## config.mk

```make
export PLATFORM = ihp-sg13g2
export DESIGN_NAME = bit_serializer_flat
export DESIGN_NICKNAME = d
export VERILOG_FILES = /design/src/rtl/bit_serializer_if.sv /design/src/rtl/bit_serializer.sv /design/src/flat_wrapper.sv
export SDC_FILE = /design/constraint.sdc
export NUM_CORES = 1
export LEC_CHECK = 0
export ABC_CLOCK_PERIOD_IN_PS = 800
export BUFFER_PORTS_ARGS = -buffer_cell sg13g2_buf_2
export CAP_MARGIN = 15
export CORE_AREA = 25 25 88 91
export DETAILED_ROUTE_END_ITERATION = 6
export DIE_AREA = 0 0 113 116
export HOLD_SLACK_MARGIN = 0.06
export PLACE_DENSITY = 0.75
export SLEW_MARGIN = 10
export SYNTH_ARGS = -nofsm -noshare
export SYNTH_HDL_FRONTEND = slang
export SYNTH_SLANG_ARGS = --single-unit
```

## constraint.sdc

```tcl
create_clock -name clk -period 0.8 [get_ports clk]
set_input_delay 0.04 -clock clk [delete_from_list [all_inputs] [get_ports clk]]
set_output_delay 0.04 -clock clk [all_outputs]
set_load 0.02 [all_outputs]
```

## src/rtl/bit_serializer_if.sv

```systemverilog
// Handshake bundle between a word producer, the serializer and the bit-select collector.
//   in_data/in_valid/in_ready : word input handshake
//   ser_bit/ser_idx/ser_valid/ser_ready : per-bit output handshake with position tag
//   done/busy : frame status
// The slave modport is the serializer's view; master is the producer/collector side.
interface bit_serializer_if #(
  parameter int unsigned WIDTH = 8
);
  localparam int unsigned IDX_W = $clog2(WIDTH);

  logic [WIDTH-1:0] in_data;
  logic             in_valid;
  logic             in_ready;
  logic             ser_bit;
  logic [IDX_W-1:0] ser_idx;
  logic             ser_valid;
  logic             ser_ready;
  logic             done;
  logic             busy;

  modport slave (
    input  in_data, in_valid, ser_ready,
    output in_ready, ser_bit, ser_idx, ser_valid, done, busy
  );

  modport master (
    output in_data, in_valid, ser_ready,
    input  in_ready, ser_bit, ser_idx, ser_valid, done, busy
  );
endinterface

```

## src/rtl/bit_serializer.sv

```systemverilog
// Parallel-to-serial transmitter. Accepts one WIDTH-bit word in IDLE and emits it one bit
// per transfer, tagging each bit with its index so the far-end collector can steer it.
//   clk   : system clock, rising edge
//   reset : asynchronous, active-high
//   bus   : bit_serializer_if.slave (word input, tagged bit output, done/busy status)
// Parameters: WIDTH (>= 2) word width; MSB_FIRST selects emission order.
module bit_serializer #(
  parameter int unsigned WIDTH     = 8,
  parameter bit          MSB_FIRST = 1'b0
) (
  input logic            clk,
  input logic            reset,
  bit_serializer_if.slave bus
);
  localparam int unsigned     IDX_W     = $clog2(WIDTH);
  localparam logic [IDX_W-1:0] FIRST_IDX = MSB_FIRST ? IDX_W'(WIDTH - 1) : '0;
  localparam logic [IDX_W-1:0] LAST_IDX  = MSB_FIRST ? '0 : IDX_W'(WIDTH - 1);

  typedef enum logic [1:0] {
    ST_IDLE  = 2'd0,
    ST_SHIFT = 2'd1,
    ST_DONE  = 2'd2
  } state_t;

  state_t           state;
  logic [WIDTH-1:0] word;
  logic [IDX_W-1:0] idx;
  logic [IDX_W-1:0] idx_nxt;
  logic             in_ready_q;
  logic             ser_valid_q;
  logic             ser_bit_q;
  logic             done_q;
  logic             busy_q;

  // Next position in emission order; only used when idx is not the last position,
  // so it never leaves 0..WIDTH-1.
  always_comb begin
    idx_nxt = idx;
    if (MSB_FIRST) idx_nxt = idx - IDX_W'(1);
    else           idx_nxt = idx + IDX_W'(1);
  end

  // FSM with all outputs registered alongside state.
  always_ff @(posedge clk or posedge reset) begin
    if (reset) begin
      state       <= ST_IDLE;
      word        <= '0;
      idx         <= '0;
      in_ready_q  <= 1'b0;
      ser_valid_q <= 1'b0;
      ser_bit_q   <= 1'b0;
      done_q      <= 1'b0;
      busy_q      <= 1'b0;
    end else begin
      case (state)
        ST_IDLE: begin
          done_q <= 1'b0;
          if (bus.in_valid && in_ready_q) begin
            // ser_ready is irrelevant here: no bit is valid until the next cycle.
            word        <= bus.in_data;
            idx         <= FIRST_IDX;
            ser_bit_q   <= bus.in_data[FIRST_IDX];
            ser_valid_q <= 1'b1;
            in_ready_q  <= 1'b0;
            busy_q      <= 1'b1;
            state       <= ST_SHIFT;
          end else begin
            in_ready_q <= 1'b1;
          end
        end
        ST_SHIFT: begin
          if (bus.ser_ready) begin
            if (idx == LAST_IDX) begin
              ser_valid_q <= 1'b0;
              done_q      <= 1'b1;
              state       <= ST_DONE;
            end else begin
              idx       <= idx_nxt;
              ser_bit_q <= word[idx_nxt];
            end
          end
        end
        ST_DONE: begin
          done_q     <= 1'b0;
          busy_q     <= 1'b0;
          in_ready_q <= 1'b1;
          state      <= ST_IDLE;
        end
        default: begin
          state       <= ST_IDLE;
          ser_valid_q <= 1'b0;
          done_q      <= 1'b0;
          busy_q      <= 1'b0;
          in_ready_q  <= 1'b0;
        end
      endcase
    end
  end

  assign bus.in_ready  = in_ready_q;
  assign bus.ser_valid = ser_valid_q;
  assign bus.ser_bit   = ser_bit_q;
  assign bus.ser_idx   = idx;
  assign bus.done      = done_q;
  assign bus.busy      = busy_q;
endmodule

```

## src/flat_wrapper.sv

```systemverilog
// flat-port wrapper written by rule: the top's interface ports become plain ports
module bit_serializer_flat 
#(
  parameter int unsigned WIDTH     = 8,
  parameter bit          MSB_FIRST = 1'b0
)
  (clk, reset, bus_in_data, bus_in_valid, bus_ser_ready, bus_in_ready, bus_ser_bit, bus_ser_idx, bus_ser_valid, bus_done, bus_busy);
  bit_serializer_if #(.WIDTH(WIDTH)) bus_i ();
  input logic clk;
  input logic reset;
  input wire logic [$bits(bus_i.in_data)-1:0] bus_in_data;
  input wire logic [$bits(bus_i.in_valid)-1:0] bus_in_valid;
  input wire logic [$bits(bus_i.ser_ready)-1:0] bus_ser_ready;
  output wire logic [$bits(bus_i.in_ready)-1:0] bus_in_ready;
  output wire logic [$bits(bus_i.ser_bit)-1:0] bus_ser_bit;
  output wire logic [$bits(bus_i.ser_idx)-1:0] bus_ser_idx;
  output wire logic [$bits(bus_i.ser_valid)-1:0] bus_ser_valid;
  output wire logic [$bits(bus_i.done)-1:0] bus_done;
  output wire logic [$bits(bus_i.busy)-1:0] bus_busy;
  assign bus_i.in_data = bus_in_data;
  assign bus_i.in_valid = bus_in_valid;
  assign bus_i.ser_ready = bus_ser_ready;
  assign bus_in_ready = bus_i.in_ready;
  assign bus_ser_bit = bus_i.ser_bit;
  assign bus_ser_idx = bus_i.ser_idx;
  assign bus_ser_valid = bus_i.ser_valid;
  assign bus_done = bus_i.done;
  assign bus_busy = bus_i.busy;
  bit_serializer #(.WIDTH(WIDTH), .MSB_FIRST(MSB_FIRST)) u_core (.clk(clk), .reset(reset), .bus(bus_i));
endmodule
```

==> Word-level counts from Yosys, hierarchy flattened <==
Index checks and enable logic that the tools add are counted.
{ "totals": {"in_bits": 12, "out_inout_bits": 8, "regBits": 18} }
{ "op_classes": {"n_mux": 24, "n_reduce_logical": 9, "n_bitwise": 2, "add_sub_neg": 1, "eq_ne": 7, "order_cmp": 1} }
{ "op_table": {"columns": ["op", "n"], "rows": [
  ["1-bit 2-to-1 mux", 11],
  ["3-bit 2-to-1 mux", 3],
  ["4-bit AND reduction", 2],
  ["2-bit 2-to-1 mux", 3],
  ["1-bit case mux with 3 select lines", 2],
  ["3-bit case mux with 2 select lines", 1],
  ["2-bit AND reduction", 3],
  ["3-bit by 4-bit less-than comparator with 1-bit output, second input constant", 1],
  ["2-bit by 1-bit != test with 1-bit output, second input constant", 2],
  ["2-bit != test, second input constant", 2],
  ["1-bit case mux with 2 select lines", 2],
  ["2-bit case mux with 2 select lines", 1],
  ["3-bit by 1-bit adder with 3-bit output, second input constant", 1],
  ["1-bit binary-select mux with 3-bit select", 1],
  ["3-bit equality test, second input constant", 1],
  ["3-bit AND reduction", 1],
  ["2-bit by 1-bit equality test with 1-bit output, second input constant", 1],
  ["2-bit equality test, second input constant", 1],
  ["2-bit zero test", 1],
  ["1-bit inverter", 2],
  ["2-bit nonzero test", 1],
  ["1-bit logical AND", 1]
]} }

==> Logic depth before layout (Yosys ltp) <==
{ "depth": {"depth_word": 6, "mapped_depth": 5, "mapped_depth_nobuf": 4} }

==> Worst setup path before layout <==
No wires, ideal clock.
{ "synth_timing": {"path_type": "reg2reg", "from": "register u_core.idx[1], in the netlist u_core.bus.ser_idx[1]", "to": "register u_core.ser_bit_q, in the netlist u_core.bus.ser_bit", "path_slack_ns": -0.052, "arrival_time_ns": 0.725, "period_less_slack_ns": 0.852, "required_time_ns": 0.673, "path_stages_with_launch": 6, "cell_sequence": "dfrbpq_1 -> buf_8 -> mux2_1 -> mux2_1 -> a22oi_1 -> a22oi_1"} }
{ "synth_between": {"elab_chain_len": 6} }
{ "synth_rtl": {"columns": ["item", "line", "text"], "rows": [
  ["start, declared", "bit_serializer.sv:27", "logic [IDX_W-1:0] idx;"],
  ["start signal, assigned", "bit_serializer.sv:78", "idx <= idx_nxt;"],
  ["3-bit by 1-bit adder with 3-bit output", "bit_serializer.sv:40", "else idx_nxt = idx + IDX_W'(1);"],
  ["1-bit binary-select mux with 3-bit select", "bit_serializer.sv:79", "ser_bit_q <= word[idx_nxt];"],
  ["1-bit 2-to-1 mux (implied by the code)", "bit_serializer.sv:79", null],
  ["1-bit 2-to-1 mux", "bit_serializer.sv:73", "if (idx == LAST_IDX) begin"],
  ["1-bit 2-to-1 mux", "bit_serializer.sv:72", "if (bus.ser_ready) begin"],
  ["1-bit case mux with 2 select lines", "bit_serializer.sv:55", "case (state)"],
  ["end signal, assigned", "bit_serializer.sv:62", "ser_bit_q <= bus.in_data[FIRST_IDX];"],
  ["end signal, assigned", "bit_serializer.sv:79", null],
  ["end, declared", "bit_serializer.sv:31", "logic ser_bit_q;"]
]} }
Parallel ways exist; a longest one is shown, timed or not. The select of a mux whose other input is x is not followed.
A chain may end at the register's enable or synchronous reset.

==> Worst setup path after layout <==
{ "layout_timing": {"from": "register u_core.state[1]", "to": "register u_core.ser_bit_q, in the netlist u_core.bus.ser_bit"} }
{ "layout_between": {"elab_chain_len": 3} }
{ "layout_rtl": {"columns": ["item", "line", "text"], "rows": [
  ["start, declared", "bit_serializer.sv:25", "state_t state;"],
  ["start signal, assigned", "bit_serializer.sv:46", "state <= ST_IDLE;"],
  ["start signal, assigned", "bit_serializer.sv:66", "state <= ST_SHIFT;"],
  ["start signal, assigned", "bit_serializer.sv:76", "state <= ST_DONE;"],
  ["2-bit by 1-bit equality test with 1-bit output or 2-bit zero test (tied branches)", "bit_serializer.sv:55", null],
  ["2-bit != test (no source line) (tied with other cells)", null, null],
  ["4-bit AND reduction (no source line)", null, null]
]} }
Parallel ways exist; a longest one is shown, timed or not.

==> key figures <==
Floorplan
  • Total core area: 4010 um^2
  • Initial Utilization: 37.8%
  • Width of the die: 113 um
  • Rows: 17
  • Die Ht: 116 um
  • Tap cells: 0
  • Die area: 13100 um^2
  • IO Count: 20

Final layout
  • # nets final: 140
  • N_diodes: 0
  • Seq. cell area: 840 um^2
  • Final Instance Area: 2050 um^2
  • Share of layout cells above drive strength 1: 33.3%
  • Footprint of the multi-input gates: 572 um^2
  • Fillers: 239
  • Area Overhead vs Synth: 35.3%
  • Share of the core filled with cells: 51.2%

Place
  • DP HPWL: 2.27 mm
  • RePlAce Congestion: 0.505
  • IO Port Bufs: 19
  • DP Area: 1800 um^2

Critical path
  • Crit path required time: 850 ps
  • Reg-to-reg setup timing slack: -10 ps
  • RR Startpoint: u_core.state[1]$_DFFE_PP0P_
  • Critical path capture point type: flip-flop
  • Reg2Reg Capture Point: u_core.bus.ser_bit$_DFFE_PP0P_
  • Worst-path maximum fanout: 4
  • Worst setup SP type: flip-flop
  • R2R cell count: 5
  • Crit Path Class: flip-flop to flip-flop
  • Worst EP arrival: 860 ps

Routing
  • DR DRC count: 0
  • Max layer used: Metal4
  • Via/cell ratio: 5.39
  • Post-route ant nets: 0
  • Via count: 695
  • Metal4 wire len: 41 um
  • Wl on Metal2: 1.51 mm
  • Wire per inst: 22.2 um
  • Routed Metal3 length: 1.31 mm
  • First-pass iteration count of the detailed router: 4
  • DRT Wirelength: 2.87 mm
  • Iteration-0 DRC Markers: 34

Min path
  • Worst min path class: primary input to asynchronous set/reset pin

Timing
  • PnR worst setup slack: -14.4 ps
  • Crit path time final: 814 ps
  • Worst Max-Slew Pin Slew: 176 ps
  • Count of final setup violators: 3
  • Setup Skew: 3.64 ps
  • Top achievable clock speed: 1.23 GHz
  • Min Hold Slack: 107 ps
  • Max Slew Vio Count: 0
  • Final Hold Vio Count: 0
  • Tcrit/Tclk final: 102%
  • Max-fanout violation count: 0
  • TNS Setup: -26.4 ps
  • Slew margin rel.: 93.0%
  • Unrepaired setup endpoints after global routing: true

GRT
  • Initial antenna violation count: 0
  • Vias in the first global route: 746
  • GRT overflow: 0
  • Largest net degree at the start of global routing: 9
  • First-pass GRT wire length: 4.52 mm
  • Total GRT Usage: 3.13%

Synth
  • Seq cells post-synth: 17
  • Distinct cells, synth: 23
  • Mapped Cells: 74
  • Mean Syn Cell Area: 20.5 um^2
  • Ys Warns: 1
  • Post-Syn Area: 1520 um^2
  • Post-synth net total: 86
  • Seq/Total Area, Yosys: 54.9%

Power and ir drop
  • PwrDens: 1710 nW/um^2
  • LEAKAGE: 136 nW
  • VDD IR-drop max: 14800 uV

Job
  • Number of max-cap violations: 0

CTS
  • Num Clock Sinks: 17
  • CTS Root Cell: buf_2
  • Longest Clk Path Bufs: 2
  • Clk Latency, worst-skew pair: 180 ps
  • Clock transition at path regs: 50 ps
  • Cts bufs inserted: 5
  • CTS H-Tree Depth: 2
  • CTS tree: built

Status
  • Failing checks: negative setup slack
  • Status: finished, violations left
-- worst max-delay path, stage by stage (launching register included) --
cell,delay (ps)
dfrbpq_2,230
buf_8,90
nand2b_2,120
nor3_2,80
a221oi_1,90
a22oi_1,80
-- cell type report --
class	count	area share, %
flip-flops and latches	17	40.9
multi-input cells	47	27.9
repair buffers	50	25.5
inverters	7	2.74
clock buffers	5	2.21
clock inverters	3	0.796
-- registers in the layout (all words and copies together) (netlist names) --
signal,count
u_core.state,2
u_core.bus.in_ready,1
u_core.bus.done,1
u_core.bus.ser_idx,3
u_core.bus.ser_valid,1
u_core.bus.busy,1
u_core.word,7
u_core.bus.ser_bit,1
-- kinds of logic after synthesis --
kind of cell    synth area share (%)
simple gates                    15.8
flops                           54.9
compound gates                  8.37
mux                             13.2
buf+inv                         7.78
-- cells in the mapped netlist (all sizes together) --
master | count | area [um^2]
nor3 | 1 | 16.3
nor2 | 3 | 21.8
a221oi | 1 | 14.5
o21ai | 2 | 18.1
nand3b | 3 | 38.1
inv | 7 | 56.2
and4 | 1 | 14.5
a21oi | 4 | 36.3
and2 | 2 | 18.1
nand4 | 2 | 21.8
nand2 | 2 | 14.5
mux2 | 11 | 200
nand3 | 5 | 45.4
dfrbpq | 17 | 833
nand2b | 1 | 9.07
a21o | 2 | 25.4
a22oi | 3 | 32.5
buf | 3 | 61.7
nor2b | 4 | 39.9
-- cells in the final DEF, fill, tap and decap left out, types with 2 or more instances in the layout --
| cell type | Yosys | layout |
|---|---|---|
| a21o_1 | 2 | 2 |
| a21oi_1 | 4 | 4 |
| a22oi_1 | 3 | 3 |
| and2_1 | 2 | 2 |
| buf_1 | 0 | 14 |
| buf_2 | 0 | 31 |
| buf_8 | 2 | 3 |
| dfrbpq_1 | 17 | 13 |
| dfrbpq_2 | 0 | 4 |
| dlygate4sd3_1 | 0 | 7 |
| inv_1 | 5 | 8 |
| mux2_1 | 11 | 11 |
| nand2_1 | 2 | 2 |
| nand3_1 | 5 | 5 |
| nand3b_1 | 3 | 3 |
| nand4_1 | 2 | 2 |
| nor2_1 | 3 | 3 |
| nor2b_1 | 3 | 3 |
| o21ai_1 | 2 | 2 |
-- per-layer routing --
| layer | GRT usage, % | vias to the layer above |
|---|---|---|
| Metal5 | 0 | - |
| Metal4 | 0 | 0 |
| Metal3 | 5.15 | 8 |
| Metal2 | 7.59 | 307 |
| Metal1 | - | 380 |
-- worst max-delay path by stage --
stage                                            from                             end  slack, ps  depth (start not counted)
floorplan           u_core.bus.ser_idx[0]$_DFFE_PP0P_  u_core.bus.ser_bit$_DFFE_PP0P_        -10                          4
global placement          u_core.state[0]$_DFFE_PP0P_      u_core.word[4]$_DFFE_PP0P_        0.2                          4
detailed placement        u_core.state[1]$_DFFE_PP0P_  u_core.bus.ser_bit$_DFFE_PP0P_        -50                          5
CTS                       u_core.state[1]$_DFFE_PP0P_  u_core.bus.ser_bit$_DFFE_PP0P_        -50                          4
global route              u_core.state[1]$_DFFE_PP0P_  u_core.bus.ser_bit$_DFFE_PP0P_        -50                          5
finish                    u_core.state[1]$_DFFE_PP0P_  u_core.bus.ser_bit$_DFFE_PP0P_        -10                          5
-- metrics by stage --
stage,total power [mW],setup slack (ps),std cells
final,3.51,-14.4,129
after global routing,3.73,-54.5,129
after CTS,3.49,-45.2,125
after detailed placement,3.11,-50.5,109
after global placement,3.06,0.153,109
after floorplan,2.72,-13.5,74
-- timing repair --
action                                  CTS  global route
hold buffers                              6             1
resized for setup                         5             4
setup buffers                             2             3
endpoints found under the setup margin   11            15
pin swaps                                 5             3
endpoints found under the hold margin     6             1
-- power by group --
part | total [mW] | switching [mW] | internal [mW]
Sequential | 1.86 | 0.175 | 1.69
Clock | 0.315 | 0.180 | 0.135
Combinational | 1.33 | 0.582 | 0.750
Note: power is estimated with default switching activity, not from simulation.
